**src/rtl/mux_scan_ctrl_pkg.sv**
```systemverilog
// Shared types and defaults for the mux scan sequencer.
// State encoding, default widths and dwell counter width.
package mux_scan_ctrl_pkg;

  localparam int DW_DEF  = 2;
  localparam int NCH_DEF = 4;
  localparam int CNT_W   = 4;
  localparam int SEL_W   = 2;

  typedef enum logic [1:0] {
    ST_IDLE   = 2'd0,
    ST_SETTLE = 2'd1,
    ST_FIN    = 2'd2
  } state_e;

endpackage

```
**src/rtl/mux_scan_ctrl_next_chan_pick.sv**
```systemverilog
// Combinational priority finder over the channel mask.
// Ports: mask_i, cur_i -> next_o (lowest > cur), low_o, found_o.
module next_chan_pick
  import mux_scan_ctrl_pkg::*;
#(
  parameter int NCH = NCH_DEF
) (
  input  logic [NCH-1:0]   mask_i,
  input  logic [SEL_W-1:0] cur_i,
  output logic [SEL_W-1:0] next_o,
  output logic [SEL_W-1:0] low_o,
  output logic             found_o
);

  // Descending walk so the last hit is the lowest index.
  always_comb begin
    next_o  = '0;
    low_o   = '0;
    found_o = 1'b0;
    for (int i = NCH - 1; i >= 0; i--) begin
      if (mask_i[i]) begin
        low_o = SEL_W'(i);
      end
      if (mask_i[i] && (i > int'(cur_i))) begin
        next_o  = SEL_W'(i);
        found_o = 1'b1;
      end
    end
  end

endmodule

```
**src/rtl/mux_scan_ctrl.sv**
```systemverilog
// Scan sequencer driving a 4:1 mux select and capturing its output.
// Ports: start/cont/stop/chan_mask/mux_out in; sel, busy, samples, done out.
module mux_scan_ctrl
  import mux_scan_ctrl_pkg::*;
#(
  parameter int DW    = DW_DEF,
  parameter int NCH   = NCH_DEF,
  parameter int DWELL = 2
) (
  input  logic              clk,
  input  logic              rst,
  input  logic              start,
  input  logic              cont,
  input  logic              stop,
  input  logic [NCH-1:0]    chan_mask,
  input  logic [DW-1:0]     mux_out,
  output logic [1:0]        sel,
  output logic              busy,
  output logic              sample_valid,
  output logic [1:0]        sample_ch,
  output logic [DW-1:0]     sample_data,
  output logic [NCH*DW-1:0] ch_data,
  output logic              done
);

  localparam logic [CNT_W-1:0] LAST = CNT_W'(DWELL - 1);

  state_e              state_q, state_d;
  logic [SEL_W-1:0]    sel_q, sel_d;
  logic [CNT_W-1:0]    cnt_q, cnt_d;
  logic                busy_q, busy_d;
  logic                sv_q, sv_d;
  logic [SEL_W-1:0]    sch_q, sch_d;
  logic [DW-1:0]       sdat_q, sdat_d;
  logic [NCH*DW-1:0]   chd_q, chd_d;
  logic [NCH-1:0]      mask_q, mask_d;
  logic                cont_q, cont_d;

  logic [NCH-1:0]      pick_mask;
  logic [SEL_W-1:0]    nxt, low;
  logic                found;

  // In IDLE the first channel comes from the live mask.
  assign pick_mask = (state_q == ST_IDLE) ? chan_mask : mask_q;

  next_chan_pick #(
    .NCH (NCH)
  ) u_pick (
    .mask_i  (pick_mask),
    .cur_i   (sel_q),
    .next_o  (nxt),
    .low_o   (low),
    .found_o (found)
  );

  always_comb begin
    state_d = state_q;
    sel_d   = sel_q;
    cnt_d   = cnt_q;
    busy_d  = busy_q;
    sv_d    = 1'b0;
    sch_d   = sch_q;
    sdat_d  = sdat_q;
    chd_d   = chd_q;
    mask_d  = mask_q;
    cont_d  = cont_q;
    unique case (state_q)
      ST_IDLE: begin
        if (start) begin
          if (|chan_mask) begin
            mask_d  = chan_mask;
            cont_d  = cont;
            sel_d   = low;
            cnt_d   = '0;
            busy_d  = 1'b1;
            state_d = ST_SETTLE;
          end else begin
            state_d = ST_FIN;
          end
        end
      end
      ST_SETTLE: begin
        cnt_d = cnt_q + 1'b1;
        if (cnt_q == LAST) begin
          sv_d   = 1'b1;
          sch_d  = sel_q;
          sdat_d = mux_out;
          chd_d[int'(sel_q)*DW +: DW] = mux_out;
          cnt_d  = '0;
          // A stop on the capture edge keeps sel on this channel.
          if (!stop) begin
            if (found) begin
              sel_d = nxt;
            end else if (cont_q) begin
              sel_d = low;
            end else begin
              state_d = ST_FIN;
              busy_d  = 1'b0;
            end
          end
        end
        if (stop) begin
          state_d = ST_IDLE;
          busy_d  = 1'b0;
          cnt_d   = '0;
        end
      end
      ST_FIN: begin
        state_d = ST_IDLE;
      end
      default: begin
        state_d = ST_IDLE;
      end
    endcase
  end

  always_ff @(posedge clk or posedge rst) begin
    if (rst) begin
      state_q <= ST_IDLE;
      sel_q   <= '0;
      cnt_q   <= '0;
      busy_q  <= 1'b0;
      sv_q    <= 1'b0;
      sch_q   <= '0;
      sdat_q  <= '0;
      chd_q   <= '0;
      mask_q  <= '0;
      cont_q  <= 1'b0;
    end else begin
      state_q <= state_d;
      sel_q   <= sel_d;
      cnt_q   <= cnt_d;
      busy_q  <= busy_d;
      sv_q    <= sv_d;
      sch_q   <= sch_d;
      sdat_q  <= sdat_d;
      chd_q   <= chd_d;
      mask_q  <= mask_d;
      cont_q  <= cont_d;
    end
  end

  assign sel          = sel_q;
  assign busy         = busy_q;
  assign sample_valid = sv_q;
  assign sample_ch    = sch_q;
  assign sample_data  = sdat_q;
  assign ch_data      = chd_q;
  assign done         = (state_q == ST_FIN);

endmodule

```
**config.mk**
```make
export PLATFORM = ihp-sg13g2
export DESIGN_NAME = mux_scan_ctrl
export DESIGN_NICKNAME = d
export VERILOG_FILES = /design/src/rtl/mux_scan_ctrl_pkg.sv /design/src/rtl/mux_scan_ctrl_next_chan_pick.sv /design/src/rtl/mux_scan_ctrl.sv
export SDC_FILE = /design/constraint.sdc
export NUM_CORES = 1
export LEC_CHECK = 0
export ABC_AREA = 1
export BUFFER_PORTS_ARGS = -buffer_cell sg13g2_buf_2
export CAP_MARGIN = 20
export CORE_MARGIN = 20
export CORE_UTILIZATION = 35
export DETAILED_ROUTE_END_ITERATION = 8
export PLACE_DENSITY = 0.54
export SLEW_MARGIN = 40
export SYNTH_ARGS = -nofsm -noshare
export SYNTH_HDL_FRONTEND = slang
export SYNTH_HIERARCHICAL = 1
export SYNTH_SLANG_ARGS = --single-unit
```
**constraint.sdc**
```tcl
create_clock -name clk -period 1.2 [get_ports clk]
set_input_delay 0 -clock clk [delete_from_list [all_inputs] [get_ports clk]]
set_output_delay 0 -clock clk [all_outputs]
set_load 0.02 [all_outputs]
```
==> metrics.cfg, run 1 <==
[layout]
layout-drive-gt1-share_pct = 30.04
seq_area_um2 = 1325
multiInputGateArea_um2 = 1145
antenna_cells = 0
fin_cells = 223
finalNetCount = 233
fillers = 456
area_growth_pct = 20.82

[synthesis]
yosysTopAreaCell = dfrbpq_1
synth_most_common_cell = nand2_1
syn-num-nets = 179
synth_cells = 168
yosysWarnings = 4
ys_types = 22
synth-seq-cells = 27
postSynthAreaPerCell_um2 = 15.51
ys_seq_area_share_pct = 50.77
ys_top_cells_by_count = nand2_1 (48), dfrbpq_1 (27), nand3_1 (17)
yosysTopAreaCellShare_pct = 50.77
ys.flop_type = dfrbpq_1
ys_top_cells_by_area = dfrbpq_1 (51%), nand2_1 (13%), nand3_1 (5.9%)
syn_area_um2 = 2605

[cts]
path_clk_slew_ps = 50
clkLatencyLatePin_ps = 200
root_buffer = buf_4
cts_inserted_buffers = 5
cts_sinks = 27
clock_path_buffers = 2
cts_htree_levels = 2
cts_tree = built

[run]
drv_cap = 0

[critical_path]
cp-start-kind = flop
end_kind = flop
rr_startpoint = state_q[1]$_DFFE_PP0P_
crit_fanout = 4
reg2reg_setup_slack_ps = 50
cp.required_ps = 1280
rr_endpoint = sel[1]$_DFFE_PP0P_
worst-setup-path-type = flop to flop
arrival_ps = 1230
reg2regPathDepth = 13

[timing]
fmaxAchievable_mhz = 867.6
holdWs_ps = 7.005
tns_ps = 0
fin_crit_sh_pct = 96.05
setup_viol = 0
fanout_violations = 0
finalHoldViolCount = 0
rsz0062_at_grt = yes
maxSlewHeadroom_pct = 90.64
fin_worst_skew_ps = 11.43
worst_slew_pin_slew_ps = 234.7
min_period_ps = 1153
drv_slew = 0
setup_ws_ps = 47.35

[power_and_ir_drop]
leakage_nw = 262.9
power_density_nw_per_um2 = 1207
vdd_drop_max_mv = 10.08

[grt]
antenna_found_initial = 0
grt_max_degree = 9
grt_pass1_wl_mm = 7.423
groute.usage.overall_pct = 4.173
grt-ovfl-total = 0
grt_pass1_vias = 1254

[placed_design]
dp_slack_ps = 4.380
dpl.hpwl_mm = 3.658
portBuffers = 27
placed_cells = 207
gp_congestion = 0.4958

[die]
fp-row-count = 22
die-area_um2 = 15950
die_width_um = 126.3
fp.dieH_um = 126.3
coreArea_um2 = 7145
initial_core_util_pct = 36.47
io_pins = 28
tapCellCount = 0

[worst_hold_path]
hold_depth = 3
hold_start = mux_out[0]
hold_path_end = ch_data[0]$_DFFE_PP0P_
hold_path.class = input port to flop

[routing]
vias = 1200
viasPerCell = 5.381
postRouteAntennaNets = 0
drc = 0
first_pass_iters = 4
wirelength_mm = 4.616
drtIter0Drc = 27
drt-wirelength-per-cell_um = 20.70

[outcome]
status = complete, no violations

==> cell type report <==
cell class                      instances  share of cell area (%)
Multi-Input combinational cell        121                   36.37
Timing Repair Buffer                   49                   14.81
Clock buffer                            7                   2.767
Clock inverter                          1                  0.1729
Sequential cell                        27                   42.07
Inverter                               18                   3.804
==> how the worst max path moves through the flow <==
stage	from	to	slack [ps]	cells after the start
after floorplan	state_q[1]$_DFFE_PP0P_	sel[1]$_DFFE_PP0P_	8	13
after global placement	state_q[1]$_DFFE_PP0P_	sel[1]$_DFFE_PP0P_	30	13
after detailed placement	state_q[1]$_DFFE_PP0P_	sel[0]$_DFFE_PP0P_	4	13
after CTS	state_q[0]$_DFFE_PP0P_	sel[1]$_DFFE_PP0P_	10	13
after global routing	state_q[1]$_DFFE_PP0P_	state_q[1]$_DFFE_PP0P_	-50	11
final	state_q[1]$_DFFE_PP0P_	sel[1]$_DFFE_PP0P_	50	13
==> routing by layer <==
metal | share of wire [%] | wire (um) | track usage [%] | vias to the layer above
Metal1 | - | - | - | 664
Metal2 | 49 | 2260 | 9.645 | 525
Metal3 | 49 | 2275 | 7.319 | 11
Metal4 | 1.7 | 80 | 0 | 0
Metal5 | 0 | 0 | 0 | -
==> timing repair <==
| action | CTS | global route |
|---|---|---|
| setup buffers | 2 | 1 |
| hold endpoints to repair | 6 | 0 |
| gates resized for setup | 1 | 6 |
| pin swaps | 2 | 8 |
| endpoints found under the setup margin | 2 | 5 |
| hold buffers | 6 | 0 |
==> layout by cell type (no fill, tap or decap), types with 2 or more instances in the layout <==
cell / instances
nand2_1: 43
buf_2: 27
dfrbpq_1: 26
nand3_1: 17
buf_1: 17
inv_1: 13
nand2_2: 12
nor2_1: 11
o21ai_1: 11
nor2_2: 6
buf_4: 6
dlygate4sd3_1: 6
mux2_2: 5
inv_4: 3
a21oi_1: 3
inv_2: 3
mux2_1: 3
nor2b_2: 2
nor2b_1: 2
==> state kept, by name, indices dropped and copies added, names as in the netlist <==
name / flops
sample_ch: 2
sel: 2
busy: 1
cont_q: 1
cnt_q: 4
ch_data: 8
mask_q: 4
sample_data: 2
sample_valid: 1
state_q: 2
==> critical path: stages, from the launching register on <==
cell and delay (ps):
dfrbpq_1 190, nor2_2 110, mux2_1 200, inv_2 40, nor2_2 30, a21oi_2 60, nand2_2 70, nor2_2 60
nor2_1 40, nand2_1 50, nand2_2 60, nand2_2 50, nand2_1 50, nand2_1 40
==> where the power goes <==
group	switching, mW	internal [mW]
Clock	0.198	0.176
Combinational	0.869	0.668
Sequential	0.147	1.74
Total	1.21	2.59
==> cell families (layout without fill, tap and decap cells) <==
group / Yosys count / in the layout / synth area share, %
mux: 8 / 8 / 5.850
compound gates: 15 / 15 / 5.432
flops: 27 / 27 / 50.77
buf+inv: 20 / 75 / 6.337
xor+xnor: 2 / 2 / 1.114
simple gates: 96 / 96 / 30.50
==> through the flow <==
stage	utilization [%]	power, mW	cell area [um2]
6_report	44.06	3.800	3148
5_1_grt	44.06	4.047	3148
4_1_cts	43.80	3.816	3130
3_5_place_dp	40.88	3.402	2921
3_3_place_gp	40.88	3.379	2921
2_1_floorplan	-	2.971	2615
(Power assumes the default switching activity.)
==> run 2: changes to the inputs <==
--- a/config.mk
+++ b/config.mk
@@ -8,10 +8,13 @@
 export ABC_AREA = 1
 export BUFFER_PORTS_ARGS = -buffer_cell sg13g2_buf_2
 export CAP_MARGIN = 20
+export CELL_PAD_IN_SITES_DETAIL_PLACEMENT = 0
+export CELL_PAD_IN_SITES_GLOBAL_PLACEMENT = 1
 export CORE_MARGIN = 20
 export CORE_UTILIZATION = 35
 export DETAILED_ROUTE_END_ITERATION = 8
-export PLACE_DENSITY = 0.54
+export PLACE_DENSITY = 0.66
+export SETUP_SLACK_MARGIN = 0.15
 export SLEW_MARGIN = 40
 export SYNTH_ARGS = -nofsm -noshare
 export SYNTH_HDL_FRONTEND = slang
==> constraint.sdc (replaced) <==
create_clock -name clk -period 1 [get_ports clk]
set_input_delay 0 -clock clk [delete_from_list [all_inputs] [get_ports clk]]
set_output_delay 0 -clock clk [all_outputs]
set_load 0.02 [all_outputs]
==> metrics.cfg, run 2 (same netlist as run 1, synthesis figures left out) <==
[routing]
vias = 1237
first_pass_iters = 4
wl_metal3_mm = 2.107
viasPerCell = 5.133
wl_metal2_mm = 2.704
drtIter0Drc = 29
top_layer = Metal4
drt-wirelength-per-cell_um = 20.20
dr_wl_metal4_um = 58
drc = 0
postRouteAntennaNets = 0
wirelength_mm = 4.869

[timing]
tns_ps = -1007
maxSlewHeadroom_pct = 89.65
holdWs_ps = 21.53
min_period_ps = 1156
fanout_violations = 0
setup_ws_ps = -155.5
fmaxAchievable_mhz = 865.4
drv_slew = 0
fin_worst_skew_ps = 6.477
setup_viol = 11
finalHoldViolCount = 0
rsz0062_at_grt = yes
worst_slew_pin_slew_ps = 259.6
fin_crit_sh_pct = 115.6

[cts]
cts_htree_levels = 2
clock_path_buffers = 2
clkLatencyLatePin_ps = 190
cts_tree = built
path_clk_slew_ps = 50
root_buffer = buf_4
cts_sinks = 27
cts_inserted_buffers = 5

[power_and_ir_drop]
p_int_mw = 3.364
seq_power_share_pct = 45.8
switchingPower_mw = 1.574
vdd_drop_max_mv = 10.21
power_density_nw_per_um2 = 1456
comb_power_share_pct = 45.3
pwr-share-clk_pct = 8.9
leakage_nw = 253.5
p_sw_share_pct = 31.88

[die]
tapCellCount = 0
coreArea_um2 = 7145
fp-row-count = 22
initial_core_util_pct = 36.47
fp.dieH_um = 126.3
die-area_um2 = 15950
die_width_um = 126.3
io_pins = 28

[layout]
layout-drive-gt1-share_pct = 35.27
design_area_um2 = 3393
antenna_cells = 0
area_growth_pct = 30.22
final_common_cell = nand2_1
fin_cells = 241
finalNetCount = 251
largest_register_ffs = 8
fillers = 434
final_cell_mix = nand2_1 (36), buf_2 (32), buf_1 (26)

[grt]
grt_pass1_vias = 1348
grt-ovfl-total = 0
groute.usage.overall_pct = 4.386
grt_pass1_wl_mm = 7.912
antenna_found_initial = 0
grt_max_degree = 9

[critical_path]
path_cells = nor2_2, buf_1, buf_2, mux2_1, nor3_1, nand2_1, nand2_1, nand3_1, nand2_1
critPathSlowestCell = dfrbpq_2
max_stage_delay_ps = 190
path_common_cell = nand2_1
crit_fanout = 4
cp.required_ps = 1080
cp-start-kind = flop
end_kind = flop
arrival_ps = 1240
worst-setup-path-type = flop to flop

[placed_design]
dp_slack_ps = -147.6
placed_cells = 218
portBuffers = 27
dpl.hpwl_mm = 3.678
postPlaceCellArea_um2 = 3035
gp_congestion = 0.4899

[run]
drv_cap = 0

[worst_hold_path]
hold_path.class = input port to flop

[outcome]
status = complete, but fails checks
violations = negative setup slack

==> run 2: cell types whose count changed in the layout (fill, tap and decap cells not counted), moves of 2 or more <==
cell | before | now
buf_8 | 0 | 4
buf_2 | 27 | 32
buf_1 | 17 | 26
dfrbpq_1 | 26 | 24
dfrbpq_2 | 1 | 3
nand2_1 | 43 | 36
nand2_2 | 12 | 19
==> run 2: cell type report <==
cell class / count / area, um2 / share of cell area (%)
clock inverters: 1 / 5.443 / 0.1604
inverters: 18 / 125.2 / 3.690
flip-flops and latches: 27 / 1328 / 39.14
repair buffers: 67 / 673.1 / 19.84
clock buffers: 7 / 87.09 / 2.567
multi-input cells: 121 / 1174 / 34.60
==> run 2: metal layers <==
layer | global-route usage, % | vias to the layer above
Metal4 | 0 | 0
Metal5 | 0 | -
Metal1 | - | 700
Metal3 | 6.848 | 6
Metal2 | 11.27 | 531
==> run 2: what timing repair did <==
action | 4_1_cts | 5_1_grt
setup buffers | 4 | 4
hold buffers | 7 | 0
resized for setup | 8 | 11
endpoints found under the hold margin | 7 | 0
pin swaps | 1 | 7
endpoints found under the setup margin | 26 | 27
==> run 2: final timing paths <==
kind | cells after the start | to | slack, ps | startpoint
max | 9 | sel[1]$_DFFE_PP0P_ | -160 | state_q[0]$_DFFE_PP0P_
min | 3 | state_q[1]$_DFFE_PP0P_ | 20 | start
max reg2reg | 9 | sel[1]$_DFFE_PP0P_ | -160 | state_q[0]$_DFFE_PP0P_
min reg2reg | 2 | ch_data[4]$_DFFE_PP0P_ | 290 | ch_data[4]$_DFFE_PP0P_
max in group asynchronous | 3 | mask_q[1]$_DFFE_PP0P_ | 540 | rst
min in group asynchronous | 2 | cnt_q[2]$_DFFE_PP0P_ | 130 | rst
==> run 2: power groups by stage <==
| stage | Clock [mW] | Combinational (mW) | Sequential (mW) |
|---|---|---|---|
| after global routing | 0.489 | 2.47 | 2.30 |
| final | 0.438 | 2.24 | 2.26 |
| after floorplan | 0 | 1.14 | 2.46 |
| after global placement | 0 | 1.94 | 2.27 |
| after CTS | 0.458 | 2.06 | 2.26 |
| after detailed placement | 0 | 1.96 | 2.27 |
==> run 2: stage by stage <==
stage	utilization, %	power (mW)
after global placement	42.48	4.206
after detailed placement	42.48	4.230
final	47.49	4.939
after floorplan	-	3.599
after global routing	47.49	5.259
after CTS	46.17	4.775
==> run 2: critical path, delay by kind of cell, from the launching register on <==
| family | cells | cell delay [ps] |
|---|---|---|
| muxes | 1 | 170 |
| DFF | 1 | 190 |
| buffers and inverters | 2 | 190 |
| and+or+nand+nor | 6 | 480 |
==> run 3: changes to the inputs <==
--- a/config.mk
+++ b/config.mk
@@ -12,6 +12,7 @@
 export CELL_PAD_IN_SITES_GLOBAL_PLACEMENT = 1
 export CORE_MARGIN = 20
 export CORE_UTILIZATION = 35
+export CTS_BUF_LIST = sg13g2_buf_4
 export DETAILED_ROUTE_END_ITERATION = 8
 export PLACE_DENSITY = 0.66
 export SETUP_SLACK_MARGIN = 0.15
==> metrics.cfg, run 3 (same netlist as run 1, synthesis figures left out) <==
[outcome]
status = complete, but fails checks
violations = negative setup slack

[worst_hold_path]
hold_start = start
hold_depth = 3
hold_path.class = input port to flop
hold_path_end = state_q[1]$_DFFE_PP0P_

[routing]
vias = 1252
drt-wirelength-per-cell_um = 20.14
postRouteAntennaNets = 0
drtIter0Drc = 42
wirelength_mm = 4.893
viasPerCell = 5.152
first_pass_iters = 4
drc = 0

[grt]
groute.usage.overall_pct = 4.367
grtUsagemetal4_pct = 0
grt_pass1_vias = 1345
antenna_found_initial = 0
grt-ovfl-total = 0
metal3_usage_pct = 6.803
grt_busiest_layer = Metal2
grt_pass1_wl_mm = 7.869
grt_max_degree = 9
metal2_usage_pct = 11.24

[cts]
root_buffer = buf_4
cts_tree = built
clkLatencyLatePin_ps = 190
cts_sinks = 27
cts_inserted_buffers = 5
path_clk_slew_ps = 50
clock_path_buffers = 2
cts_htree_levels = 2

[placed_design]
dpl.hpwl_mm = 3.678
gp_congestion = 0.4899
portBuffers = 27
placed_cells = 218

[die]
initial_core_util_pct = 36.47
fp.dieH_um = 126.3
die-area_um2 = 15950
coreArea_um2 = 7145
die_width_um = 126.3
tapCellCount = 0
fp-row-count = 22
io_pins = 28

[timing]
fanout_violations = 0
fmaxAchievable_mhz = 874.7
worst_slew_pin_slew_ps = 252.1
setup_viol = 8
tns_ps = -755.4
min_period_ps = 1143
drv_slew = 0
fin_crit_sh_pct = 114.3
finalHoldViolCount = 0
fin_worst_skew_ps = 5.591
rsz0062_at_grt = yes
setup_ws_ps = -143.3
maxSlewHeadroom_pct = 89.95

[critical_path]
cp.required_ps = 1080
rr_startpoint = state_q[0]$_DFFE_PP0P_
cp-start-kind = flop
crit_fanout = 4
arrival_ps = 1230
worst-setup-path-type = flop to flop
rr_endpoint = sel[1]$_DFFE_PP0P_
end_kind = flop
reg2reg_setup_slack_ps = -140
reg2regPathDepth = 13

[layout]
layout-drive-gt1-share_pct = 34.57
final_cell_mix = nand2_1 (37), buf_2 (32), buf_1 (26)
fin_cells = 243
finalNetCount = 253
final_common_cell = nand2_1
largest_register_ffs = 8
area_growth_pct = 30.08
antenna_cells = 0

[power_and_ir_drop]
switchingPower_mw = 1.568
p_int_mw = 3.343
p_sw_share_pct = 31.93
seq_power_share_pct = 46.0
pwr-share-clk_pct = 8.6
leakage_nw = 252.3
power_density_nw_per_um2 = 1449
vdd_drop_max_mv = 9.989
comb_power_share_pct = 45.3

[run]
drv_cap = 0

==> run 3: cell types whose count changed in the layout (fill, tap and decap cells not counted), sizes merged <==
cell,delta
inv,+2
==> run 3: metrics by stage <==
| step | hold WS (ps) | area [um2] | worst slack, ps | util, % | power, mW |
|---|---|---|---|---|---|
| 6_report | 18.55 | 3389 | -143.3 | 47.44 | 4.911 |
| 5_1_grt | 4.097 | 3389 | -248.2 | 47.44 | 5.234 |
| 4_1_cts | 8.716 | 3280 | -155.3 | 45.91 | 4.728 |
| 3_5_place_dp | 186.6 | 3035 | -147.6 | 42.48 | 4.230 |
| 3_3_place_gp | 174.6 | 3035 | -122.0 | 42.48 | 4.206 |
| 2_1_floorplan | 106.6 | 2631 | -150.7 | - | 3.599 |
==> run 3: repair_timing <==
item,CTS,global route
gates cloned,0,0
setup buffers,5,5
pin swaps,3,5
gates resized for setup,3,13
hold buffers,7,0
endpoints found under the setup margin,26,27
endpoints found under the hold margin,7,0
==> run 3: cell type report <==
cell class / instances / area [um2]
fill: 440 / 3756
clock buffer: 5 / 72.58
sequential: 27 / 1328
inverter: 18 / 119.8
clock inverter: 3 / 16.33
timing repair buffer: 69 / 678.6
multi-input combinational: 121 / 1174
==> run 3: worst max path at each step <==
stage / startpoint / end / slack, ps / depth (start not counted)
after floorplan: state_q[0]$_DFFE_PP0P_ / busy$_DFFE_PP0P_ / -150 / 12
after global placement: state_q[1]$_DFFE_PP0P_ / busy$_DFFE_PP0P_ / -120 / 12
after detailed placement: state_q[1]$_DFFE_PP0P_ / busy$_DFFE_PP0P_ / -150 / 12
after CTS: state_q[1]$_DFFE_PP0P_ / sel[1]$_DFFE_PP0P_ / -160 / 13
after global routing: state_q[0]$_DFFE_PP0P_ / sel[1]$_DFFE_PP0P_ / -250 / 13
final: state_q[0]$_DFFE_PP0P_ / sel[1]$_DFFE_PP0P_ / -140 / 13
==> run 3: worst max-delay path, cell delays in order, from the launching register on <==
cell,delay (ps)
dfrbpq_2,190
nor2_2,100
mux2_1,160
inv_4,40
nor3_2,90
inv_2,50
nand2_2,50
nor2_2,40
nor2_1,60
nand2_1,70
nand2_2,50
nand2_2,50
nand2_1,40
nand2_1,40
==> run 3: per-layer routing <==
metal	vias to the layer above	routed length, um
Metal1	704	-
Metal2	542	2740
Metal3	6	2109
Metal4	0	42
Metal5	-	0
==> run 3: power by group through the flow <==
stage                     Clock, mW  Combinational [mW]  Sequential [mW]
after floorplan                   0                1.14             2.46
after global placement            0                1.94             2.27
after detailed placement          0                1.96             2.27
after CTS                     0.447                2.03             2.25
after global routing          0.478                2.46             2.30
final                         0.423                2.23             2.26
